**src/rtl/mmu_request_buffer_pkg.sv**
```systemverilog
// Shared request-entry layout for the MMU request buffer: widths, field offsets
// and the packed entry type used by the top module and its storage array.
package mmu_request_buffer_pkg;

    localparam int MMU_REQ_ENTRY_W = 106;

    // Bit offsets of each field inside the packed 106-bit entry.
    localparam int MMU_REQ_DATA_LSB           = 0;
    localparam int MMU_REQ_ADDR_LSB           = 32;
    localparam int MMU_REQ_PDT_LSB            = 64;
    localparam int MMU_REQ_RW_LSB             = 96;
    localparam int MMU_REQ_MASK_LSB           = 97;
    localparam int MMU_REQ_ORDER_LSB          = 101;
    localparam int MMU_REQ_MODE_LSB           = 103;
    localparam int MMU_REQ_DATA_STORE_ACK_LSB = 105;

    typedef struct packed {
        logic        data_store_ack;
        logic [1:0]  mode;
        logic [1:0]  order;
        logic [3:0]  mask;
        logic        rw;
        logic [31:0] pdt;
        logic [31:0] addr;
        logic [31:0] data;
    } mmu_req_t;

    function automatic mmu_req_t pack_req(
        input logic        data_store_ack,
        input logic [1:0]  mode,
        input logic [1:0]  order,
        input logic [3:0]  mask,
        input logic        rw,
        input logic [31:0] pdt,
        input logic [31:0] addr,
        input logic [31:0] data
    );
        mmu_req_t r;
        r.data_store_ack = data_store_ack;
        r.mode           = mode;
        r.order          = order;
        r.mask           = mask;
        r.rw             = rw;
        r.pdt            = pdt;
        r.addr           = addr;
        r.data           = data;
        return r;
    endfunction

endpackage

```
**src/rtl/mmu_request_buffer_mem.sv**
```systemverilog
// Request storage: P_DEPTH entries, one synchronous write port and one
// asynchronous read port. Contents are not reset; the top qualifies them by count.
module mmu_request_buffer_mem
    import mmu_request_buffer_pkg::*;
#(
    parameter int P_DEPTH   = 4,
    parameter int P_DEPTH_N = 2
)(
    input  logic                 iCLOCK,
    input  logic                 iWE,
    input  logic [P_DEPTH_N-1:0] iWADDR,
    input  mmu_req_t             iWDATA,
    input  logic [P_DEPTH_N-1:0] iRADDR,
    output mmu_req_t             oRDATA
);

    mmu_req_t mem [P_DEPTH];

    always_ff @(posedge iCLOCK) begin
        if (iWE) begin
            mem[iWADDR] <= iWDATA;
        end
    end

    assign oRDATA = mem[iRADDR];

endmodule

```
**src/rtl/mmu_request_buffer.sv**
```systemverilog
// In-order request FIFO between the load/store unit and the MMU logic port.
// Optional zero-latency bypass when empty: define MMU_REQUEST_BUFFER_BYPASS_EN.
module mmu_request_buffer
    import mmu_request_buffer_pkg::*;
#(
    parameter int P_DEPTH   = 4,
    parameter int P_DEPTH_N = 2
)(
    input  logic                 iCLOCK,
    input  logic                 inRESET,
    input  logic                 iFLUSH,
    input  logic                 iREQ,
    output logic                 oLOCK,
    input  logic                 iDATA_STORE_ACK,
    input  logic [1:0]           iMODE,
    input  logic [1:0]           iORDER,
    input  logic [3:0]           iMASK,
    input  logic                 iRW,
    input  logic [31:0]          iPDT,
    input  logic [31:0]          iADDR,
    input  logic [31:0]          iDATA,
    output logic                 oLOGIC_REQ,
    input  logic                 iLOGIC_LOCK,
    output logic                 oLOGIC_DATA_STORE_ACK,
    output logic [1:0]           oLOGIC_MODE,
    output logic [1:0]           oLOGIC_ORDER,
    output logic [3:0]           oLOGIC_MASK,
    output logic                 oLOGIC_RW,
    output logic [31:0]          oLOGIC_PDT,
    output logic [31:0]          oLOGIC_ADDR,
    output logic [31:0]          oLOGIC_DATA,
    output logic [P_DEPTH_N:0]   oCOUNT,
    output logic                 oOVERFLOW
);

    // Handshake: a request moves upstream->buffer on any cycle iREQ is high and
    // the entry is accepted (not full, or full with a same-cycle pop, no flush);
    // oLOCK is advisory one cycle early. Toward the MMU, oLOGIC_REQ is valid and
    // !iLOGIC_LOCK is ready; the head transfers on a cycle where both hold, and
    // the head fields stay stable until then.

    localparam logic [P_DEPTH_N:0]   DEPTH_C = P_DEPTH[P_DEPTH_N:0];
    localparam logic [P_DEPTH_N:0]   LOCK_C  = DEPTH_C - 1'b1;
    localparam logic [P_DEPTH_N:0]   CNT_ONE = 1;
    localparam logic [P_DEPTH_N-1:0] PTR_ONE = 1;

    logic [P_DEPTH_N:0]   count_r;
    logic [P_DEPTH_N-1:0] wptr_r;
    logic [P_DEPTH_N-1:0] rptr_r;
    logic                 overflow_r;

    mmu_req_t in_entry;
    mmu_req_t head_entry;
    mmu_req_t out_entry;

    logic stored_valid;
    logic full;
    logic bypass;
    logic push;
    logic pop;
    logic drop;

    assign in_entry = pack_req(iDATA_STORE_ACK, iMODE, iORDER, iMASK, iRW,
                               iPDT, iADDR, iDATA);

    assign stored_valid = (count_r != '0);
    assign full         = (count_r == DEPTH_C);
    assign pop          = stored_valid && !iLOGIC_LOCK;

`ifdef MMU_REQUEST_BUFFER_BYPASS_EN
    // An empty buffer with a ready MMU hands the request straight through.
    assign bypass = !stored_valid && iREQ && !iFLUSH && !iLOGIC_LOCK;
`else
    assign bypass = 1'b0;
`endif

    assign push = iREQ && !iFLUSH && !bypass && (!full || pop);
    assign drop = iREQ && !iFLUSH && full && !pop;

    always_ff @(posedge iCLOCK) begin
        if (!inRESET) begin
            count_r    <= '0;
            wptr_r     <= '0;
            rptr_r     <= '0;
            overflow_r <= 1'b0;
        end else begin
            if (iFLUSH) begin
                count_r <= '0;
                wptr_r  <= '0;
                rptr_r  <= '0;
            end else begin
                if (push) begin
                    wptr_r <= wptr_r + PTR_ONE;
                end
                if (pop) begin
                    rptr_r <= rptr_r + PTR_ONE;
                end
                if (push && !pop) begin
                    count_r <= count_r + CNT_ONE;
                end else if (pop && !push) begin
                    count_r <= count_r - CNT_ONE;
                end
            end
            if (drop) begin
                overflow_r <= 1'b1;
            end
        end
    end

    mmu_request_buffer_mem #(
        .P_DEPTH   (P_DEPTH),
        .P_DEPTH_N (P_DEPTH_N)
    ) u_mem (
        .iCLOCK (iCLOCK),
        .iWE    (push),
        .iWADDR (wptr_r),
        .iWDATA (in_entry),
        .iRADDR (rptr_r),
        .oRDATA (head_entry)
    );

    // Fields read as zero whenever nothing valid is presented.
    always_comb begin
        out_entry = '0;
        if (stored_valid) begin
            out_entry = head_entry;
        end else if (bypass) begin
            out_entry = in_entry;
        end
    end

    assign oLOGIC_REQ            = stored_valid || bypass;
    assign oLOGIC_DATA_STORE_ACK = out_entry.data_store_ack;
    assign oLOGIC_MODE           = out_entry.mode;
    assign oLOGIC_ORDER          = out_entry.order;
    assign oLOGIC_MASK           = out_entry.mask;
    assign oLOGIC_RW             = out_entry.rw;
    assign oLOGIC_PDT            = out_entry.pdt;
    assign oLOGIC_ADDR           = out_entry.addr;
    assign oLOGIC_DATA           = out_entry.data;

    assign oLOCK     = (count_r >= LOCK_C);
    assign oCOUNT    = count_r;
    assign oOVERFLOW = overflow_r;

endmodule

```
**config.mk**
```make
export PLATFORM = asap7
export DESIGN_NAME = mmu_request_buffer
export DESIGN_NICKNAME = d
export VERILOG_FILES = /design/src/rtl/mmu_request_buffer_pkg.sv /design/src/rtl/mmu_request_buffer_mem.sv /design/src/rtl/mmu_request_buffer.sv
export SDC_FILE = /design/constraint.sdc
export NUM_CORES = 1
export LEC_CHECK = 0
export BUFFER_PORTS_ARGS = -buffer_cell BUFx3_ASAP7_75t_R
export CORE_UTILIZATION = 26
export CORNER = BC
export CTS_CLUSTER_SIZE = 10
export DETAILED_ROUTE_END_ITERATION = 16
export PLACE_DENSITY_LB_ADDON = 0.2
export REMOVE_ABC_BUFFERS = 1
export SETUP_SLACK_MARGIN = 2.0
export SYNTH_ARGS = -nofsm -noshare
export SYNTH_HDL_FRONTEND = slang
export SYNTH_SLANG_ARGS = --single-unit
```
**constraint.sdc**
```tcl
# times in ps, capacitances in fF
create_clock -name iCLOCK -period 330 [get_ports iCLOCK]
set_clock_uncertainty 15 [all_clocks]
set_input_delay 49.5 -clock iCLOCK [delete_from_list [all_inputs] [get_ports iCLOCK]]
set_output_delay 49.5 -clock iCLOCK [all_outputs]
set_load 3 [all_outputs]
```
==> results of run 1 <==
## cell usage in the layout, fill, tap and decap left out, types with 2 or more instances in the layout
| master | count |
|---|---|
| BUFx2 | 442 |
| DFFHQNx1 | 429 |
| NAND2x1 | 286 |
| AO21x1 | 230 |
| INVx1 | 219 |
| OA21x2 | 216 |
| OA211x2 | 213 |
| NOR2x1 | 212 |
| BUFx3 | 200 |
| AND2x2 | 114 |
| BUFx6f | 105 |
| AO21x2 | 89 |
| BUFx16f | 53 |
| NAND2x2 | 35 |
| BUFx12f | 28 |
| BUFx4f | 8 |
| BUFx8 | 7 |
| AND3x1 | 6 |
| DFFHQNx2 | 4 |
| AND4x2 | 3 |
| OR4x1 | 3 |
| XNOR2x2 | 3 |
| INVx5 | 2 |
| OR3x2 | 2 |
| OAI21x1 | 2 |
| BUFx10 | 2 |
| BUFx24 | 2 |
## registers in the layout, indices dropped and copies added (netlist names), named ones only
name and count:
oCOUNT 3, oOVERFLOW 1, rptr_r 2, u_mem.mem 424
wptr_r 2
## report_power, final
group / total, mW / leakage [nW] / switching (mW) / internal [mW]
logic: 1.04 / 208 / 0.352 / 0.691
registers: 2.64 / 64.7 / 0.225 / 2.42
clock network: 2.22 / 16.4 / 0.842 / 1.38
## worst max-delay path, delay by kind of cell, from the launching register on
family / cells / cell delay [ps]
simple gates: 1 / 6
buf+inv: 5 / 79
compound gates: 2 / 44
flops: 1 / 52
## kinds of logic after synthesis
family | share of synthesized area [%]
AND/OR/NAND/NOR | 20.15
AO/OA/AOI/OAI | 26.49
flip-flops | 43.69
XOR/XNOR | 0.2215
buffers and inverters | 9.443
## repair_timing
action                                  4_1_cts  5_1_grt
endpoints found under the setup margin      107      106
endpoints found under the hold margin       434        0
resized for setup                           102      136
setup buffers                                 6       21
gates cloned                                  4       24
hold buffers                                433        0
pin swaps                                    71       54
## worst max path at each step
stage                                   to   startpoint  cells after the start
after floorplan             oLOGIC_ADDR[0]     register                      2
after global placement    u_mem.mem[3][80]  iLOGIC_LOCK                      7
after detailed placement  u_mem.mem[3][80]       iFLUSH                      7
after CTS                   oLOGIC_PDT[25]     register                      6
after global routing             oLOGIC_RW     register                      8
final                       oLOGIC_PDT[25]     register                      8
## per-stage QoR
step	instances	worst slack, ps	hold slack, ps	TNS, ps
3_3_place_gp	2687	53.53	29.53	0
5_1_grt	3236	-19.93	3.730	-951.1
2_1_floorplan	2079	-836.9	28.65	-207036
6_report	3236	-5.001	10.41	-62.17
4_1_cts	3192	-3.180	0.07164	-50.52
3_5_place_dp	2687	54.11	29.53	0
## area by class of cell
class,instances,share of cell area (%)
Multi-Input combinational cell,1422,36.63
Sequential cell,434,33.63
Timing Repair Buffer,787,20.33
Clock buffer,60,4.325
Inverter,223,2.637
Tap cell,308,2.385
Clock inverter,2,0.06583
## layer usage
layer / track usage (%) / part of all wire, % / vias up
M3: 13.28 / 46 / 873
M2: 17.01 / 45 / 11780
M5: 1.403 / 2.6 / 0
M4: 1.821 / 6.6 / 179
M6: 0 / 0 / 0
M7: 0 / 0 / -
M1: - / - / 8694
==> out/metrics.yaml, run 1 <==
synthesis:
  ys_seq_area_share_pct: 43.69
  synth_top_area_cell: "DFFHQNx1"
  syn_inst: 2255
  async_flop_share_pct: 0
  synth_top_area_share_pct: 43.69
  synthTopCellsByCount: "DFFHQNx1, NAND2x1, AO21x1"
  post-synth-top-count-cell: "DFFHQNx1"
  ys.flop_type: "DFFHQNx1"
  syn_area_um2: 289.7
  synthDistinctLibCells: 29
  yosys_register_bits: 434
  synth_warnings: 1
  synth_area_leaders: "DFFHQNx1, NAND2x1, OA211x2, OA21x2, AO21x1"
  syn_area_per_cell_um2: 0.1285
sta:
  tightest_slew_ps: 100.2
  fin_ws_ps: -5.001
  relSlewSlack_pct: 68.67
  rsz0062_at_grt: "true"
  setup_violations: 27
  finalCritPeriodShare_pct: 101.5
  slew_violations: 0
  fmax_ghz: 2.985
  period_needed_ps: 335.0
  finalHoldViolCount: 0
floorplanning:
  rows: 123
  die-width_um: 35.38
  initial_core_util_pct: 26.18
  die_area_um2: 1252
  io_pins: 223
  coreArea_um2: 1106
  die_h_um: 35.38
power_and_ir_drop:
  powerDensity_nw_per_um2: 15690
  ir_worst_vdd_mv: 5.764
  leakagePower_nw: 289.0
  total_power_mw: 5.907
critical_path:
  r2r-end: "u_mem.mem[1][100]"
  cp.arrival_ps: 271
  r2r_cells: 8
  crit_slowest_cell: "DFFHQNx3"
  critPathRequiredTime_ps: 266
  r2r-start: "oCOUNT[1]"
  worst_setup_path_start_kind: "register"
  end_kind: "output port"
  ff2ff_setup_slack_ps: 51
  path_class: "reg -> out"
  path_cells: "BUFx16f, BUFx12f, BUFx12f, BUFx16f, NAND2x1, OA211x2, OA21x2, BUFx6f"
  crit_fanout: 7
  slowest_delay_ps: 52
clock_network:
  cts_buffer_depth: 3
  clkTransAtPathRegs_ps: 9
  cts_tree: "built"
  h-tree-depth: 2
  clock-sinks: 434
  clock_latency_ps: 79
  cts_root_buf: "BUFx8"
  numCtsBuffers: 49
cells_and_area:
  fin_area_um2: 376.5
  nFillCells: 5175
  regArea_um2: 126.6
  fin_util_pct: 34.03
  finalNetCount: 3028
  area_delta_synth_final_pct: 29.99
  multi_input_area_um2: 137.9
  antenna_cells: 0
  drive_gt1_share_pct: 52.46
route:
  wl_m2_um: 3412
  drtIter0Drc: 431
  wl_per_cell_um: 2.340
  routed_wl_um: 7571
  first_pass_iters: 4
  antenna_left: 0
  via_count: 21530
  drcViolationCount: 0
  wl_m4_um: 501
  viasPerCell: 6.652
  wl_m3_um: 3460
global_route:
  grtUsageTotal_pct: 6.871
  overflow: 0
  grt_max_degree: 49
  grt_pass1_wl_um: 11040
  grt_pass1_vias: 20070
outcome:
  violations: "negative setup slack"
  status: "complete, but fails checks"
placed_design:
  gp_congestion: 0.5262
  hpwlAfterDp_um: 4546
  portBuffers: 222
  placed_area_um2: 309.7
min_path:
  hold_path_startpoint: "iPDT[20]"
  hold_class: "in -> reg"
  whs_path_depth: 5
  min_to: "u_mem.mem[0][84]"
run:
  maxCapViolCount: 0
Note: power is estimated with default switching activity, not from simulation.
==> run 2, diff against run 1 <==
--- a/config.mk
+++ b/config.mk
@@ -5,6 +5,7 @@
 export SDC_FILE = /design/constraint.sdc
 export NUM_CORES = 1
 export LEC_CHECK = 0
+export ABC_AREA = 1
 export BUFFER_PORTS_ARGS = -buffer_cell BUFx3_ASAP7_75t_R
 export CORE_UTILIZATION = 26
 export CORNER = BC
==> out/metrics.yaml, run 2 <==
power_and_ir_drop:
  p_seq_share_pct: 42.9  # -1.8 points
  net-switching-power_mw: 1.581  # +11%
  powerDensity_nw_per_um2: 17290  # +10%
  netSwitchingFraction_pct: 25.78  # +1.8 points
  ir_worst_vdd_mv: 6.651  # +15%
  leakagePower_nw: 239.3  # -17%
  total_power_mw: 6.134  # +3.8%
  power.internal_mw: 4.553  # +1.4%
  pwr-share-clk_pct: 36.2  # -1.4 points
  p_comb_share_pct: 20.9  # +3.2 points
cells_and_area:
  fin_util_pct: 33.64  # -0.39 points
  area_delta_synth_final_pct: 28.17
  largest_reg_flops: 424  # unchanged
  multi_input_area_um2: 131.5  # -4.7%
  final_cell_mix: "AO21x1, BUFx2, DFFHQNx1"
  regArea_um2: 126.6  # unchanged
  nFillCells: 4913  # -5.1%
  top_register: "u_mem.mem"
  finalNetCount: 2823  # -6.8%
  final_cells: 3027  # -6.5%
  final_common_cell: "AO21x1"
  drive_gt1_share_pct: 40.13  # -12 points
  fin_area_um2: 354.9  # -5.8%
  antenna_cells: 0  # unchanged
route:
  first_pass_iters: 3  # -1
  via_count: 20800  # -3.4%
  antenna_left: 0  # unchanged
  routed_wl_um: 7295  # -3.6%
  viasPerCell: 6.872  # +3.3%
  wl_m2_um: 3267  # -4.2%
  wl_per_cell_um: 2.410  # +3.0%
  drtIter0Drc: 396  # -8.1%
  wl_m3_um: 3358  # -2.9%
  wl_m4_um: 489  # -2.4%
  drcViolationCount: 0  # unchanged
floorplanning:
  initial_core_util_pct: 26.24  # +0.065 points
  die_area_um2: 1199  # -4.2%
  coreArea_um2: 1055  # -4.7%
  rows: 120  # -2.4%
  die-width_um: 34.63  # -2.1%
  die_h_um: 34.63  # -2.1%
  io_pins: 223  # unchanged
synthesis:
  synthDistinctLibCells: 23  # -21%
  synth_top_area_cell: "DFFHQNx1"
  syn_area_per_cell_um2: 0.1354  # +5.4%
  post-synth-top-count-cell: "AO21x1"
  syn_area_um2: 276.9  # -4.4%
  ys.flop_type: "DFFHQNx1"
  ys_seq_area_share_pct: 45.71  # +2.0 points
  yosys_register_bits: 434  # unchanged
  async_flop_share_pct: 0  # unchanged
  synthTopCellsByCount: "AO21x1, DFFHQNx1, NAND2x1"
  synth_warnings: 1  # unchanged
  syn_inst: 2045  # -9.3%
  synth_top_area_share_pct: 45.71  # +2.0 points
  synth_area_leaders: "DFFHQNx1, AO21x1, OA21x2, NAND2x1, NOR2x1"
sta:
  finalCritPeriodShare_pct: 102.1  # +0.58 points
  fmax_ghz: 2.968  # -0.57%
  setup_violations: 29  # +7.4%
  finalHoldViolCount: 0  # unchanged
  tns_ps: -69.04  # -6.870 ps
  tightest_slew_ps: 107.6  # +7.320 ps
  relSlewSlack_pct: 66.39  # -2.3 points
  slew_violations: 0  # unchanged
  period_needed_ps: 336.9  # +1.910 ps
  whs_ps: 8.480  # -1.926 ps
  rsz0062_at_grt: "true"
  fin_ws_ps: -6.911  # -1.910 ps
critical_path:
  critPathRequiredTime_ps: 266  # about the same
  cp.arrival_ps: 272  # +2 ps
  crit_slowest_cell: "DFFHQNx3"
  crit_fanout: 32  # +25
  worst_setup_path_start_kind: "register"
  path_cells: "BUFx12f, BUFx16f, AO21x1, AO21x1, AOI21x1, BUFx3"
  slowest_delay_ps: 53  # about the same
  crit_family: "compound AO/OA/AOI/OAI gates"
  path_class: "reg -> out"
  end_kind: "output port"
  crit_top_cell: "AO21x1"
  critPathBufInv: 3  # -2
placed_design:
  dp_cells: 2480  # -7.7%
  placed_area_um2: 296.4  # -4.3%
  gp_congestion: 0.5253  # -0.17%
  dpl_worst_slack_ps: 30.60  # -23.51 ps
  hpwlAfterDp_um: 4326  # -4.8%
  portBuffers: 222  # unchanged
min_path:
  hold_class: "in -> reg"
clock_network:
  clock_latency_ps: 79  # about the same
  cts_buffer_depth: 3  # unchanged
  clock-sinks: 434  # unchanged
  clkTransAtPathRegs_ps: 9  # about the same
  numCtsBuffers: 49  # unchanged
  cts_tree: "built"
  h-tree-depth: 2  # unchanged
  cts_root_buf: "BUFx8"
outcome:
  violations: "negative setup slack"
  status: "complete, but fails checks"
global_route:
  grt_pass1_vias: 19620  # -2.2%
  grtUsageTotal_pct: 6.874  # about the same
  grt_pass1_wl_um: 10600  # -4.0%
  overflow: 0  # unchanged
  grt_max_degree: 64  # +31%
run:
  maxCapViolCount: 0  # unchanged
==> run 2: changes by cell type in the layout (fill, tap and decap cells not counted), sizes merged, moves of 4 or more <==
| cell | previous run | this run |
|---|---|---|
| NOR2 | 212 | 216 |
| OAI21 | 2 | 6 |
| NAND2 | 321 | 223 |
| AO21 | 319 | 636 |
| AND3 | 7 | 3 |
| OA211 | 213 | 0 |
| INV | 225 | 20 |
| AOI21 | 1 | 109 |
| AND2 | 114 | 3 |
==> run 2: cell families (layout without fill, tap and decap cells) <==
kind of cell,Yosys count,after routing,share of synthesized area (%)
flip-flops,434,434,45.71
buffers and inverters,191,872,6.877
AO/OA/AOI/OAI,967,967,32.90
XOR/XNOR,1,1,0.05793
AND/OR/NAND/NOR,452,452,14.45
==> run 2: metal layers <==
layer  global-route usage, %  share of wire, %  vias to the layer above
M6                         0                 0                        0
M7                         0                 0                        -
M1                         -                 -                     8268
M2                     16.73                45                    11460
M3                     13.50                46                      888
M4                     1.800               6.7                      182
M5                     1.497               2.5                        0
==> run 2: final timing paths <==
| check | cells past startpoint | slack [ps] | start | to |
|---|---|---|---|---|
| max | 6 | -7 | register | oLOGIC_ADDR[31] |
| min | 5 | 8 | iADDR[5] | u_mem.mem[3][37] |
| max reg2reg | 9 | 14 | oCOUNT[1] | u_mem.mem[0][46] |
| min reg2reg | 2 | 29 | wptr_r[0] | wptr_r[0] |
==> run 2: worst min-delay path, cell delays in order <==
cell,delay (ps)
BUFx2,10
BUFx2,12
BUFx3,11
BUFx2,15
AO21x1,15
==> run 2: area by class of cell <==
| class | instances | share of cell area, % |
|---|---|---|
| inverters | 15 | 0.3040 |
| clock inverters | 4 | 0.2835 |
| repair inverters | 3 | 0.07396 |
| clock buffers | 61 | 4.470 |
| multi-input cells | 1420 | 37.06 |
| well taps | 301 | 2.473 |
| flip-flops and latches | 434 | 35.69 |
| repair buffers | 789 | 19.65 |
==> run 2: power groups by stage <==
| stage | Sequential (mW) | Combinational [mW] | Clock (mW) |
|---|---|---|---|
| 2_1_floorplan | 2.67 | 0.964 | 0 |
| 3_3_place_gp | 2.68 | 1.07 | 0 |
| 3_5_place_dp | 2.68 | 1.08 | 0 |
| 4_1_cts | 2.63 | 1.25 | 2.25 |
| 5_1_grt | 2.64 | 1.34 | 2.32 |
| 6_report | 2.63 | 1.28 | 2.22 |
==> run 2: timing repair <==
action	in CTS	in global routing
endpoints found under the setup margin	106	106
gates cloned	1	19
gates resized for setup	44	61
pin swaps	6	27
hold buffers	436	0
hold endpoints to repair	434	0
setup buffers	9	17
==> run 3, diff against run 2 <==
--- a/config.mk
+++ b/config.mk
@@ -9,6 +9,7 @@
 export BUFFER_PORTS_ARGS = -buffer_cell BUFx3_ASAP7_75t_R
 export CORE_UTILIZATION = 26
 export CORNER = BC
+export CTS_BUF_LIST = BUFx2_ASAP7_75t_R BUFx4_ASAP7_75t_R BUFx8_ASAP7_75t_R
 export CTS_CLUSTER_SIZE = 10
 export DETAILED_ROUTE_END_ITERATION = 16
 export PLACE_DENSITY_LB_ADDON = 0.2
==> out/metrics.yaml, run 3 (synthesized netlist as in run 2, its figures left out) <==
critical_path:
  crit_fanout: 22  # -31%
  r2r-end: "u_mem.mem[0][51]"
  r2r_cells: 8  # -1
  crit_slowest_cell: "DFFHQNx3"
  path_class: "reg -> out"
  slowest_delay_ps: 52  # about the same
  worst_setup_path_start_kind: "register"
  critPathRequiredTime_ps: 266  # about the same
  endpoint: "oLOGIC_ADDR[26]"
  cp.arrival_ps: 261  # -11 ps
  r2r-start: "oCOUNT[2]"
  end_kind: "output port"
  path_cells: "BUFx12f, CKINVDCx16, BUFx3, BUFx12f, AO21x1, AO21x1, AOI21x1, BUFx3"
  ff2ff_setup_slack_ps: 36  # +22 ps
floorplanning:
  die_area_um2: 1199  # unchanged
  coreArea_um2: 1055  # unchanged
  rows: 120  # unchanged
  die_h_um: 34.63  # unchanged
  die-width_um: 34.63  # unchanged
  io_pins: 223  # unchanged
  initial_core_util_pct: 26.24  # unchanged
cells_and_area:
  largest_reg_flops: 424  # unchanged
  final_common_cell: "AO21x1"
  drive_gt1_share_pct: 39.40  # -0.73 points
  fin_area_um2: 347.4  # -2.1%
  fin_util_pct: 32.92  # -0.71 points
  nFillCells: 4899  # -0.28%
  top_register: "u_mem.mem"
  final_cells: 2994  # -1.1%
  finalNetCount: 2769  # -1.9%
  antenna_cells: 0  # unchanged
  area_delta_synth_final_pct: 25.46
  final_cell_mix: "AO21x1, DFFHQNx1, BUFx2"
min_path:
  hold_class: "in -> reg"
  whs_path_depth: 4  # -1
placed_design:
  gp_congestion: 0.5253  # unchanged
  dpl_worst_slack_ps: 30.60  # unchanged
  dp_cells: 2480  # unchanged
  hpwlAfterDp_um: 4326  # unchanged
  portBuffers: 222  # unchanged
  placed_area_um2: 296.4  # unchanged
power_and_ir_drop:
  ir_worst_vdd_mv: 5.306  # -20%
  leakagePower_nw: 231.0  # -3.5%
  total_power_mw: 5.561  # -9.3%
  powerDensity_nw_per_um2: 16010  # -7.4%
sta:
  tightest_slew_ps: 102.7  # -4.882 ps
  whs_ps: 6.508  # -1.972 ps
  fin_ws_ps: 4.022  # +10.93 ps
  slew_violations: 0  # unchanged
  finalHoldViolCount: 0  # unchanged
  fmax_ghz: 3.068  # +3.4%
  tns_ps: 0  # +69.04 ps
  relSlewSlack_pct: 67.91  # +1.5 points
  setup_violations: 0  # -100%
  finalCritPeriodShare_pct: 98.78  # -3.3 points
  period_needed_ps: 326.0  # -10.93 ps
  rsz0062_at_grt: "true"
global_route:
  grt_pass1_wl_um: 10470  # -1.2%
  grtUsageTotal_pct: 6.789  # -0.085 points
  grt_pass1_vias: 19280  # -1.7%
  grt_max_degree: 64  # unchanged
  overflow: 0  # unchanged
route:
  first_pass_iters: 4  # +1
  wl_per_cell_um: 2.430  # +0.81%
  via_count: 20600  # -0.98%
  viasPerCell: 6.880  # +0.11%
  antenna_left: 0  # unchanged
  drcViolationCount: 0  # unchanged
  drtIter0Drc: 372  # -6.1%
  routed_wl_um: 7274  # -0.29%
clock_network:
  numCtsBuffers: 54  # +10%
  cts_buffer_depth: 3  # unchanged
  clkTransAtPathRegs_ps: 12  # +2 ps
  h-tree-depth: 2  # unchanged
  clock-sinks: 434  # unchanged
  cts_root_buf: "BUFx8"
  cts_tree: "built"
  clock_latency_ps: 70  # -9 ps
outcome:
  status: "finished clean"
run:
  maxCapViolCount: 0  # unchanged
[run 3: changes by cell type in the layout (fill, tap and decap cells not counted), moves of 3 or more]
cell / before / now
INVx3: 0 / 4
BUFx4f: 5 / 9
BUFx16f: 48 / 4
BUFx2: 448 / 386
INVx6: 0 / 3
BUFx3: 280 / 288
BUFx4: 3 / 0
BUFx8: 9 / 67
[run 3: area by class of cell]
type	instances	area, µm²	area share [%]
timing repair inverter	4	0.4374	0.1259
inverter	15	1.356	0.3904
sequential	434	126.6	36.46
timing repair buffer	729	65.58	18.88
multi-input combinational	1420	131.5	37.86
clock buffer	83	12.48	3.593
clock inverter	8	0.5832	0.1679
tap	301	8.777	2.527
[run 3: how the worst min path moves through the flow]
stage | endpoint | startpoint
final | u_mem.mem[1][24] | iDATA[24]
after global routing | u_mem.mem[1][83] | iPDT[19]
after CTS | u_mem.mem[1][80] | iPDT[16]
after detailed placement | wptr_r[0] | wptr_r[0]
after global placement | wptr_r[0] | wptr_r[0]
after floorplan | wptr_r[0] | wptr_r[0]
[run 3: routing by layer]
layer | track usage [%] | vias up | part of all wire [%] | wire length (µm)
M4 | 1.857 | 206 | 7.3 | 529
M1 | - | 8181 | - | -
M2 | 16.59 | 11280 | 44 | 3227
M7 | 0 | - | 0 | 0
M5 | 1.580 | 0 | 2.7 | 200
M6 | 0 | 0 | 0 | 0
M3 | 13.14 | 932 | 46 | 3317
[run 3: worst max-delay path, delay by kind of cell (launching register included)]
kind	cells	cell delay, ps
buffers and inverters	5	76
flip-flops	1	52
AO/OA/AOI/OAI	3	46
[run 3: report_power, final]
group,leakage [nW],internal [mW],switching (mW),total [mW]
Sequential,60.3,2.43,0.195,2.62
Clock,10.9,0.944,0.744,1.69
Combinational,160,0.736,0.515,1.25
[run 3: repair_timing]
item,in CTS,in global routing
setup buffers,4,35
hold buffers,366,0
gates resized for setup,28,89
endpoints found under the setup margin,106,101
gates cloned,0,20
pin swaps,2,18
hold endpoints to repair,434,0
